`config.mk`:
```
export PLATFORM = ihp-sg13g2
export DESIGN_NAME = regfile_sb
export DESIGN_NICKNAME = d
export VERILOG_FILES = /design/src/rtl/regfile_sb_pkg.sv /design/src/rtl/regfile_sb_scoreboard.sv /design/src/rtl/regfile_sb.sv
export SDC_FILE = /design/constraint.sdc
export NUM_CORES = 1
export LEC_CHECK = 0
export BUFFER_PORTS_ARGS = -buffer_cell sg13g2_buf_4
export CAP_MARGIN = 20
export CORE_ASPECT_RATIO = 1.4
export CORE_MARGIN = 25
export CORE_UTILIZATION = 35
export DETAILED_ROUTE_END_ITERATION = 16
export GPL_ROUTABILITY_DRIVEN = 0
export GPL_TIMING_DRIVEN = 0
export PLACE_DENSITY_LB_ADDON = 0.1
export SLEW_MARGIN = 10
export SYNTH_ARGS = -nofsm -noshare
export SYNTH_HDL_FRONTEND = slang
export SYNTH_SLANG_ARGS = --single-unit
```
`constraint.sdc`:
```
create_clock -name clk -period 1.32 [get_ports clk]
set_clock_uncertainty 0.05 [all_clocks]
set_input_delay 0.396 -clock clk [delete_from_list [all_inputs] [get_ports clk]]
set_output_delay 0.396 -clock clk [all_outputs]
set_load 0.005 [all_outputs]
```
`src/rtl/regfile_sb_pkg.sv`:
```
// Shared defaults and helpers for the regfile_sb register file.
//   DEF_DATA_W   : default register width
//   DEF_NUM_REGS : default register count (power of 2, >= 2)
//   DEF_ZERO_REG : default for hardwired-zero register 0 (0 = off)
//   addr_w()     : address width derived from a register count
package regfile_sb_pkg;

   localparam int unsigned DEF_DATA_W   = 32;
   localparam int unsigned DEF_NUM_REGS = 4;
   localparam int unsigned DEF_ZERO_REG = 0;

   // Address width for a register count; at least 1 bit.
   function automatic int unsigned addr_w(input int unsigned n);
      return (n < 2) ? 1 : $clog2(n);
   endfunction

endpackage

```
`src/rtl/regfile_sb_scoreboard.sv`:
```
// Pending-write scoreboard for regfile_sb.
// Tracks one pending bit per register: decode marks a destination when it
// issues a producer, writeback clears it. A mark and a clear of the same
// register in one cycle leave it pending, since the mark belongs to a newer
// producer. busy1/busy2 are registered lookups of the next-state bits.
// Ports:
//   clk, reset          : clock, synchronous active-low reset
//   we, waddr           : writeback write (clears pending)
//   mark_en, mark_addr  : decode mark (sets pending)
//   raddr1, raddr2      : lookup indices
//   busy1, busy2        : registered pending bits of raddr1/raddr2
module regfile_sb_scoreboard
   import regfile_sb_pkg::*;
#(
   parameter int unsigned NUM_REGS = DEF_NUM_REGS,
   parameter int unsigned AW       = addr_w(NUM_REGS),
   parameter int unsigned ZERO_REG = DEF_ZERO_REG
) (
   input  logic          clk,
   input  logic          reset,
   input  logic          we,
   input  logic [AW-1:0] waddr,
   input  logic          mark_en,
   input  logic [AW-1:0] mark_addr,
   input  logic [AW-1:0] raddr1,
   input  logic [AW-1:0] raddr2,
   output logic          busy1,
   output logic          busy2
);

   localparam bit ZR = (ZERO_REG != 0);

   logic [NUM_REGS-1:0] pend_d, pend_q;
   logic                busy1_d, busy1_q;
   logic                busy2_d, busy2_q;

   // Next pending state: clear on write, then mark overrides.
   always_comb begin
      pend_d = pend_q;
      for (int unsigned i = 0; i < NUM_REGS; i++) begin
         if (we && (waddr == AW'(i))) pend_d[i] = 1'b0;
         if (mark_en && (mark_addr == AW'(i))) pend_d[i] = 1'b1;
      end
      if (ZR) pend_d[0] = 1'b0;
      busy1_d = pend_d[raddr1];
      busy2_d = pend_d[raddr2];
   end

   always_ff @(posedge clk) begin
      if (!reset) begin
         pend_q  <= '0;
         busy1_q <= 1'b0;
         busy2_q <= 1'b0;
      end else begin
         pend_q  <= pend_d;
         busy1_q <= busy1_d;
         busy2_q <= busy2_d;
      end
   end

   assign busy1 = busy1_q;
   assign busy2 = busy2_q;

endmodule

```
`src/rtl/regfile_sb.sv`:
```
// Parametrised register file with write-to-read bypass, optional hardwired
// zero register and a pending-write scoreboard for RAW hazard detection.
// Ports:
//   clk, reset          : clock, synchronous active-low reset
//   we, waddr, wdata    : write port (writeback)
//   raddr1, raddr2      : read indices, sampled each edge
//   mark_en, mark_addr  : scoreboard mark from decode
//   rdata1, rdata2      : registered read data (1-cycle latency, bypassed)
//   busy1, busy2        : registered pending bits aligned with rdata1/rdata2
module regfile_sb
   import regfile_sb_pkg::*;
#(
   parameter int unsigned DATA_W   = DEF_DATA_W,
   parameter int unsigned NUM_REGS = DEF_NUM_REGS,
   parameter int unsigned ZERO_REG = DEF_ZERO_REG,
   parameter int unsigned AW       = addr_w(NUM_REGS)
) (
   input  logic              clk,
   input  logic              reset,
   input  logic              we,
   input  logic [AW-1:0]     waddr,
   input  logic [DATA_W-1:0] wdata,
   input  logic [AW-1:0]     raddr1,
   input  logic [AW-1:0]     raddr2,
   input  logic              mark_en,
   input  logic [AW-1:0]     mark_addr,
   output logic [DATA_W-1:0] rdata1,
   output logic [DATA_W-1:0] rdata2,
   output logic              busy1,
   output logic              busy2
);

   localparam bit ZR = (ZERO_REG != 0);

   logic [DATA_W-1:0] mem_d [NUM_REGS];
   logic [DATA_W-1:0] mem_q [NUM_REGS];
   logic [DATA_W-1:0] rdata1_d, rdata1_q;
   logic [DATA_W-1:0] rdata2_d, rdata2_q;
   logic              wr_ok_c;
   logic              mark_ok_c;

   // Writes and marks to register 0 are dropped when it is hardwired.
   assign wr_ok_c   = we && !(ZR && (waddr == '0));
   assign mark_ok_c = mark_en && !(ZR && (mark_addr == '0));

   // Storage update and bypassed read muxes.
   always_comb begin
      mem_d = mem_q;
      if (wr_ok_c) mem_d[waddr] = wdata;

      if (ZR && (raddr1 == '0))               rdata1_d = '0;
      else if (wr_ok_c && (waddr == raddr1)) rdata1_d = wdata;
      else                                   rdata1_d = mem_q[raddr1];

      if (ZR && (raddr2 == '0))               rdata2_d = '0;
      else if (wr_ok_c && (waddr == raddr2)) rdata2_d = wdata;
      else                                   rdata2_d = mem_q[raddr2];
   end

   always_ff @(posedge clk) begin
      if (!reset) begin
         for (int unsigned i = 0; i < NUM_REGS; i++) mem_q[i] <= '0;
         rdata1_q <= '0;
         rdata2_q <= '0;
      end else begin
         mem_q    <= mem_d;
         rdata1_q <= rdata1_d;
         rdata2_q <= rdata2_d;
      end
   end

   assign rdata1 = rdata1_q;
   assign rdata2 = rdata2_q;

   regfile_sb_scoreboard #(
      .NUM_REGS (NUM_REGS),
      .AW       (AW),
      .ZERO_REG (ZERO_REG)
   ) u_sb (
      .clk       (clk),
      .reset     (reset),
      .we        (wr_ok_c),
      .waddr     (waddr),
      .mark_en   (mark_ok_c),
      .mark_addr (mark_addr),
      .raddr1    (raddr1),
      .raddr2    (raddr2),
      .busy1     (busy1),
      .busy2     (busy2)
   );

endmodule

```
==> results.yml, run 1 <==
die:
  row_count: 72
  dieHeight_um: 325
  die_area_mm2: 0.0801
  io_pins: 110
  taps: 0
  die_x_um: 246
  coreArea_mm2: 0.0533
  initial_core_util_pct: 35.5
cts:
  clock_path_buffers: 3
  path_clk_slew_ps: 30
  cts-htree-levels: 5
  cts_root_buf: "buf_8"
  cts_tree: "built"
  cts_resized: 26
  postCtsSetupBuffers: 0
  worstSkewPairLatency_ps: 390
  cts_inserted_buffers: 49
  ctsHoldBuffers: 0
  numClockSinks: 198
synthesis:
  synth_area_mm2: 0.0189
  synth_cell_type_count: 26
  synth_warnings: 1
  synthesis.area_per_instance_um2: 22.7
  ys_ff_latch: 198
  synthCells: 835
  yosysSeqAreaShare_pct: 51.3
pwr:
  power_density_mw_per_mm2: 643
  power_mw: 15.4
  peakVddDrop_mv: 12.2
  leakage_nw: 1990
final_layout:
  diodes: 0
  synthToLayoutAreaGrowth_pct: 26.6
  finalInstanceArea_mm2: 0.0239
  fillers: 3116
  fin_nets: 1297
  multi_input_area_mm2: 0.00795
  layout-drive-gt1-share_pct: 17.1
  fin_cells: 1257
  ff_latch_area_mm2: 0.00970
  final_cell_mix: "dfrbpq_1 (198), tiehi (198), and2_1 (131)"
  fin_util_pct: 44.9
detailed_routing:
  detail-route-antenna-nets: 0
  vias_per_cell: 5.82
  routed-via-count: 7320
  finalWirelength_mm: 44.4
  first_pass_iters: 4
  route.metal4.wl_um: 710
  drt_iter0_drc: 283
  wl_per_cell_um: 35.4
  wl_metal2_mm: 25.0
  drc: 0
  highest-signal-layer: "Metal4"
  wl_metal3_mm: 18.7
place:
  dp_slack_ps: -874
  io_buffers: 102
  placed_cell_area_mm2: 0.0223
  place_inst: 1202
  dp_hpwl_mm: 34.5
timing:
  final_max_slew_viol_count: 0
  worstMarginPinSlew_ps: 362
  holdWs_ps: 143
  setup_tns_ps: 0
  hold_violations: 0
  slew_headroom_pct: 85.6
  min_period_over_period_pct: 99.4
  drv_fanout: 1
  setup-violations-final: 0
  setup_ws_ps: 8.34
  layout_min_cycle_time_ps: 1310
  max_freq_ghz: 0.762
  grt_setup_unrepaired: "no"
global_routing:
  first_global_vias: 7926
  grt-ovfl-total: 0
  grt_max_degree: 17
  grt_pass1_wl_mm: 65.1
  grtUsageTotal_pct: 7.43
  antenna_found_initial: 0
critical_path:
  critPathKind: "primary input to flip-flop"
  cp_data_arrival_time_ps: 1530
  cp-startpoint: "raddr1[1]"
  worstReg2RegStart: "mem_q[74]"
  cp.required_ps: 1540
  cp-start-kind: "primary input"
  endpoint_kind: "flip-flop"
  critPathMaxFanout: 8
worst_hold_path:
  holdCritStartpoint: "wdata[31]"
  worstHoldPathType: "primary input to flip-flop"
flow_run:
  drv_cap: 0
outcome:
  violations: "max-fanout violations"
  status: "finished with violations"
-- state kept, by name, summed over array words and instances (netlist names) --
register,flops
u_sb.busy2,1
mem_q,128
u_sb.busy1,1
u_sb.pend_q,4
rdata2,32
rdata1,32
-- area by class of cell --
cell class / count / area share, %
clock buffers: 49 / 6.28
repair buffers: 170 / 8.62
flip-flops and latches: 198 / 40.5
inverters: 7 / 0.167
plain buffers: 79 / 5.11
tie cells: 198 / 6.00
clock inverters: 6 / 0.136
multi-input cells: 550 / 33.2
-- report_power, final --
group          total [mW]  switching [mW]  internal, mW
Clock                5.53            1.91          3.62
Combinational        1.39           0.621         0.770
Sequential           8.47          0.0745          8.40
-- cell families (layout without fill, tap and decap cells) --
family                    count (synthesis)  after routing  share of synthesized area (%)
DFF                                     198            198                           51.3
xor gates and xnor gates                  4              4                          0.307
and+or+nand+nor                         246            246                           11.3
buffers and inverters                    86            311                           6.68
other                                     1            198                         0.0384
AOI/OAI and AO/OA                       108            108                           5.26
muxes                                   192            192                           25.2
-- synth_stat cells, drive strengths merged --
cell    count  area, µm²
dfrbpq    198       9700
and2      131       1190
mux2      128       2320
buf        79       1220
a21oi      68        617
nand2      68        494
mux4       64       2440
o21ai      36        327
nand3      35        318
inv         7       39.9
xnor2       4       58.1
nand3b      3       38.1
nor2        3       25.4
a221oi      2       29.0
a22oi       2       21.7
nor2b       2       21.8
nor3        2       18.1
or4         2       29.0
tiehi       1       7.26
-- critical path: stages --
cell and delay, ps:
buf_16 50, buf_4 150, buf_4 150, buf_2 250, mux4_1 290, mux2_1 150
and2_1 90
-- layer usage --
layer	vias to the layer above	global-route usage, %
Metal1	3839	-
Metal5	-	0
Metal4	0	0.0906
Metal2	3361	19.1
Metal3	120	11.3
-- worst paths after layout --
kind,depth (start not counted),end,slack (ps)
worst min-delay path,3,mem_q[63],140
worst max register to register,3,rdata2[10],510
worst max-delay path,7,rdata1[18],8
worst min register to register,2,mem_q[86],260
Power figures use the tool's default switching activity.
==> run 2: changes to the inputs <==
--- a/config.mk
+++ b/config.mk
@@ -5,11 +5,13 @@
 export SDC_FILE = /design/constraint.sdc
 export NUM_CORES = 1
 export LEC_CHECK = 0
+export ABC_CLOCK_PERIOD_IN_PS = 1150
 export BUFFER_PORTS_ARGS = -buffer_cell sg13g2_buf_4
 export CAP_MARGIN = 20
 export CORE_ASPECT_RATIO = 1.4
 export CORE_MARGIN = 25
 export CORE_UTILIZATION = 35
+export CTS_CLUSTER_DIAMETER = 30
 export DETAILED_ROUTE_END_ITERATION = 16
 export GPL_ROUTABILITY_DRIVEN = 0
 export GPL_TIMING_DRIVEN = 0
==> constraint.sdc (replaced) <==
create_clock -name clk -period 1.15 [get_ports clk]
set_clock_uncertainty 0.05 [all_clocks]
set_input_delay 0.345 -clock clk [delete_from_list [all_inputs] [get_ports clk]]
set_output_delay 0.345 -clock clk [all_outputs]
set_load 0.005 [all_outputs]
==> run 2 against run 1 <==
  * The run ends with max-fanout violations, negative setup slack unresolved
  * Combinational power up 20%
  * Die area unchanged
  * Total power rose by 15%
  * Worst setup slack worse by 16 ps
  * Sequential power up 15%
  * Cell count grew 0.32%
  * Worst hold slack got worse by 53 ps
  * Wire length grew 0.70%
==> results.yml, run 2 (synthesized netlist as in run 1, its figures left out) <==
timing:
  layout_min_cycle_time_ps: 1160
  min_period_over_period_pct: 101
  hold_violations: 0
  worstMarginPinSlew_ps: 331
  max_freq_ghz: 0.864
  final_max_slew_viol_count: 0
  slew_headroom_pct: 86.8
  drv_fanout: 1
  holdWs_ps: 90.1
  setup_ws_ps: -7.37
  setup_tns_ps: -7.37
  grt_setup_unrepaired: "yes"
  setup-violations-final: 1
detailed_routing:
  wl_metal3_mm: 19.3
  first_pass_iters: 6
  wl_per_cell_um: 35.5
  wl_metal2_mm: 24.6
  drt_iter0_drc: 279
  routed-via-count: 7378
  drc: 0
  route.metal4.wl_um: 880
  vias_per_cell: 5.85
  detail-route-antenna-nets: 0
  finalWirelength_mm: 44.8
global_routing:
  grtUsageTotal_pct: 7.49
  antenna_found_initial: 0
  grt_pass1_wl_mm: 65.1
  first_global_vias: 7892
  grt_max_degree: 17
  grt-ovfl-total: 0
final_layout:
  fin_cells: 1261
  final_cell_mix: "tiehi (198), dfrbpq_1 (184), and2_1 (131)"
  layout-drive-gt1-share_pct: 19.5
  final_common_cell: "tiehi"
  largest_reg_flops: 128
  ff_latch_area_mm2: 0.00973
  multi_input_area_mm2: 0.00795
  finalInstanceArea_mm2: 0.0243
  fin_util_pct: 45.7
  synthToLayoutAreaGrowth_pct: 28.7
  diodes: 0
  regMostFlops: "mem_q"
  fin_nets: 1301
  fillers: 3116
cts:
  cts_tree: "built"
  clock_path_buffers: 3
  cts-htree-levels: 5
  cts_inserted_buffers: 49
  numClockSinks: 198
  path_clk_slew_ps: 30
  cts_root_buf: "buf_8"
  ctsHoldBuffers: 0
  worstSkewPairLatency_ps: 400
critical_path:
  critPathBufInv: 4
  endpoint_kind: "flip-flop"
  worst_path_max_delay_cell: "mux4_1"
  cp_data_arrival_time_ps: 1380
  critPathMaxFanout: 8
  critPathKind: "primary input to flip-flop"
  cp_cell_sequence: "buf_16 -> buf_4 -> buf_4 -> buf_4 -> mux4_1 -> mux2_1 -> and2_1"
  crit_family: "buffers and inverters"
  cp_common_cell: "buf_4"
  cp-start-kind: "primary input"
  crit_path_max_incr_delay_ps: 260
  cp.required_ps: 1370
pwr:
  switching_share_pct: 16.9
  peakVddDrop_mv: 16.5
  power_mw: 17.7
  p_seq_share_pct: 54.9
  combPwrFrac_pct: 9.4
  leakage_nw: 1980
  switchingPower_mw: 2.99
  p_int_mw: 14.7
  power_density_mw_per_mm2: 728
  clkPwrFrac_pct: 35.7
die:
  initial_core_util_pct: 35.5
  die_area_mm2: 0.0801
  io_pins: 110
  taps: 0
  row_count: 72
  dieHeight_um: 325
  die_x_um: 246
  coreArea_mm2: 0.0533
place:
  placed_cell_area_mm2: 0.0224
  place_inst: 1202
  io_buffers: 102
  dp_hpwl_mm: 34.5
  dp_slack_ps: -981
worst_hold_path:
  worstHoldPathType: "primary input to flip-flop"
outcome:
  violations: "max-fanout violations, negative setup slack"
  status: "finished with violations"
flow_run:
  drv_cap: 0
-- run 2: cell types whose count changed in the layout (fill, tap and decap cells not counted), sizes merged --
cell | previous run | this run
buf | 298 | 302
-- run 2: power by group through the flow --
stage | Combinational [mW] | Sequential (mW) | Clock [mW]
global route | 1.80 | 9.75 | 6.75
floorplan | 1.03 | 9.79 | 0
detailed placement | 1.61 | 9.81 | 0
global placement | 1.54 | 9.81 | 0
finish | 1.67 | 9.74 | 6.32
CTS | 1.65 | 9.73 | 6.43
-- run 2: layout make-up --
type                            count  area share (%)
Sequential cell                   198            39.9
Multi-Input combinational cell    550            32.6
Timing Repair Buffer              174            9.81
Clock buffer                       49            6.18
Tie cell                          198            5.90
Buffer                             79            5.23
Inverter                            7           0.164
Clock inverter                      6           0.134
-- run 2: metal layers --
layer	up-vias	share of wire [%]	track usage, %
Metal1	3849	-	-
Metal2	3428	55	19.1
Metal3	101	43	11.6
Metal4	0	2.0	0
Metal5	-	0	0
-- run 2: final timing paths --
check	slack [ps]	cells after the start	endpoint	start
setup / recovery	-7	7	rdata1[20]	raddr1[1]
setup reg to reg	310	3	rdata2[0]	mem_q[64]
hold reg to reg	260	2	mem_q[89]	mem_q[89]
hold / removal	90	3	mem_q[40]	wdata[8]
-- run 2: tightest hold or removal path, cell delays in order --
cell and delay [ps]:
buf_4 70, nand2_1 40, a21oi_1 50
-- run 2: repair_timing --
item	in CTS	in global routing
setup buffers	3	1
gates resized for setup	43	46
pin swaps	2	2
setup endpoints to repair	122	87
==> run 3: changes to the inputs <==
--- a/config.mk
+++ b/config.mk
@@ -15,6 +15,7 @@
 export DETAILED_ROUTE_END_ITERATION = 16
 export GPL_ROUTABILITY_DRIVEN = 0
 export GPL_TIMING_DRIVEN = 0
+export MAX_ROUTING_LAYER = Metal4
 export PLACE_DENSITY_LB_ADDON = 0.1
 export SLEW_MARGIN = 10
 export SYNTH_ARGS = -nofsm -noshare
==> run 3 against run 2 <==
  * The flow still finishes with violations (max-fanout violations, negative setup slack)
  * Sequential share of layout area decreased by 0.054 points
  * First-iteration DRC count rose by 20%
  * Critical path depth stayed put
  * Total power about the same
  * Clock power barely moved
  * Final area barely moved
  * Register-to-register slack improved by 30 ps
  * Non-clock buffer count grew 2
  * Largest cell class unchanged
  * Largest power group unchanged
  * Highest routed layer unchanged
==> results.yml, run 3 (synthesized netlist as in run 1, its figures left out) <==
outcome:
  status: "finished with violations"
  violations: "max-fanout violations, negative setup slack"
cts:
  path_clk_slew_ps: 30
  cts_inserted_buffers: 49
  cts_root_buf: "buf_8"
  cts_tree: "built"
  cts-htree-levels: 5
  numClockSinks: 198
  worstSkewPairLatency_ps: 390
  clock_path_buffers: 3
detailed_routing:
  route.metal4.wl_mm: 1.70
  wl_metal3_mm: 19.2
  drc: 0
  first_pass_iters: 4
  vias_per_cell: 5.84
  wl_metal2_mm: 23.7
  wl_per_cell_um: 35.3
  finalWirelength_mm: 44.6
  highest-signal-layer: "Metal4"
  routed-via-count: 7371
  detail-route-antenna-nets: 0
  drt_iter0_drc: 335
timing:
  setup_ws_ps: -5.09
  setup-violations-final: 3
  hold_violations: 0
  final_max_slew_viol_count: 0
  layout_min_cycle_time_ps: 1160
  min_period_over_period_pct: 100
  grt_setup_unrepaired: "yes"
  slew_headroom_pct: 86.9
  worstMarginPinSlew_ps: 328
  drv_fanout: 1
  max_freq_ghz: 0.866
  holdWs_ps: 97.4
pwr:
  switchingPower_mw: 2.97
  switching_share_pct: 16.8
  leakage_nw: 1980
  clkPwrFrac_pct: 35.6
  p_int_mw: 14.7
  combPwrFrac_pct: 9.4
  power_density_mw_per_mm2: 727
  p_seq_share_pct: 54.9
  peakVddDrop_mv: 15.9
global_routing:
  grt_pass1_wl_mm: 65.2
  grtUsageTotal_pct: 10.3
  first_global_vias: 7920
  grt-ovfl-total: 0
  antenna_found_initial: 0
  grt_max_degree: 17
critical_path:
  cp_data_arrival_time_ps: 1380
  worstReg2RegStart: "mem_q[64]"
  endpoint_kind: "flip-flop"
  r2r_end: "rdata1[0]"
  critPathCapture: "rdata2[20]"
  cp-start-kind: "primary input"
  cp.required_ps: 1370
  cp-startpoint: "raddr2[1]"
  r2r_slack_ps: 340
  critPathKind: "primary input to flip-flop"
  critPathMaxFanout: 8
  reg2reg_depth: 3
die:
  dieHeight_um: 325
  taps: 0
  io_pins: 110
  die_area_mm2: 0.0801
  coreArea_mm2: 0.0533
  row_count: 72
  die_x_um: 246
  initial_core_util_pct: 35.5
final_layout:
  fin_nets: 1303
  diodes: 0
  layout-drive-gt1-share_pct: 19.2
  final_common_cell: "tiehi"
  largest_reg_flops: 128
  regMostFlops: "mem_q"
  final_cell_mix: "tiehi (198), dfrbpq_1 (186), and2_1 (131)"
  fin_cells: 1263
  synthToLayoutAreaGrowth_pct: 28.8
  finalInstanceArea_mm2: 0.0244
flow_run:
  drv_cap: 0
place:
  place_inst: 1202
  dp_hpwl_mm: 34.5
  placed_cell_area_mm2: 0.0224
  io_buffers: 102
worst_hold_path:
  worstHoldPathType: "primary input to flip-flop"
-- run 3: changes by cell type in the layout (fill, tap and decap cells not counted), sizes merged --
| cell | before | now |
|---|---|---|
| dlygate4sd3 | 0 | 2 |
-- run 3: routing by layer --
layer,GRT usage (%),vias to the layer above
Metal4,0,0
Metal3,11.6,127
Metal1,-,3853
Metal5,-,-
Metal2,19.1,3391
-- run 3: stage by stage --
stage                     setup slack (ps)  TNS [ps]  power [mW]  util, %
after detailed placement              -981    -99850        11.4     42.0
after global placement                -296    -32000        11.3     41.0
after CTS                             3.77         0        17.8     45.2
after global routing                 -19.8      -234        18.3     45.7
final                                -5.09     -8.75        17.7     45.7
after floorplan                      -36.8     -2640        10.8        -
-- run 3: cell type report --
cell class | instances | area (µm²)
Fill cell | 3111 | 28900
Sequential cell | 198 | 9720
Tie cell | 198 | 1440
Buffer | 79 | 1270
Multi-Input combinational cell | 550 | 7950
Clock buffer | 49 | 1500
Inverter | 7 | 39.9
Clock inverter | 6 | 32.7
Timing Repair Buffer | 176 | 2410
-- run 3: timing repair --
item | in CTS | in global routing
endpoints found under the hold margin | 0 | 2
cloned | 0 | 0
resized for setup | 43 | 43
endpoints found under the setup margin | 122 | 94
pin swaps | 2 | 2
setup buffers | 3 | 1
hold buffers | 0 | 2
-- run 3: power groups by stage --
stage	clock network (mW)	registers [mW]	logic (mW)
3_5_place_dp	0	9.81	1.61
3_3_place_gp	0	9.81	1.54
4_1_cts	6.43	9.73	1.65
6_report	6.31	9.74	1.67
5_1_grt	6.75	9.75	1.81
2_1_floorplan	0	9.79	1.03
-- run 3: worst min-delay path by stage --
stage	from	endpoint	slack [ps]	depth (start not counted)
6_report	wdata[22]	mem_q[54]	100	3
5_1_grt	wdata[16]	mem_q[80]	5	3
4_1_cts	wdata[19]	mem_q[83]	60	3
3_5_place_dp	mem_q[89]	mem_q[89]	250	2
3_3_place_gp	mem_q[89]	mem_q[89]	250	2
2_1_floorplan	mem_q[84]	mem_q[84]	230	2
-- run 3: worst max-delay path, cell delays in order --
cell and delay [ps]:
buf_16 50, buf_4 150, buf_4 160, buf_4 180, mux4_1 260, mux2_1 140
and2_1 80
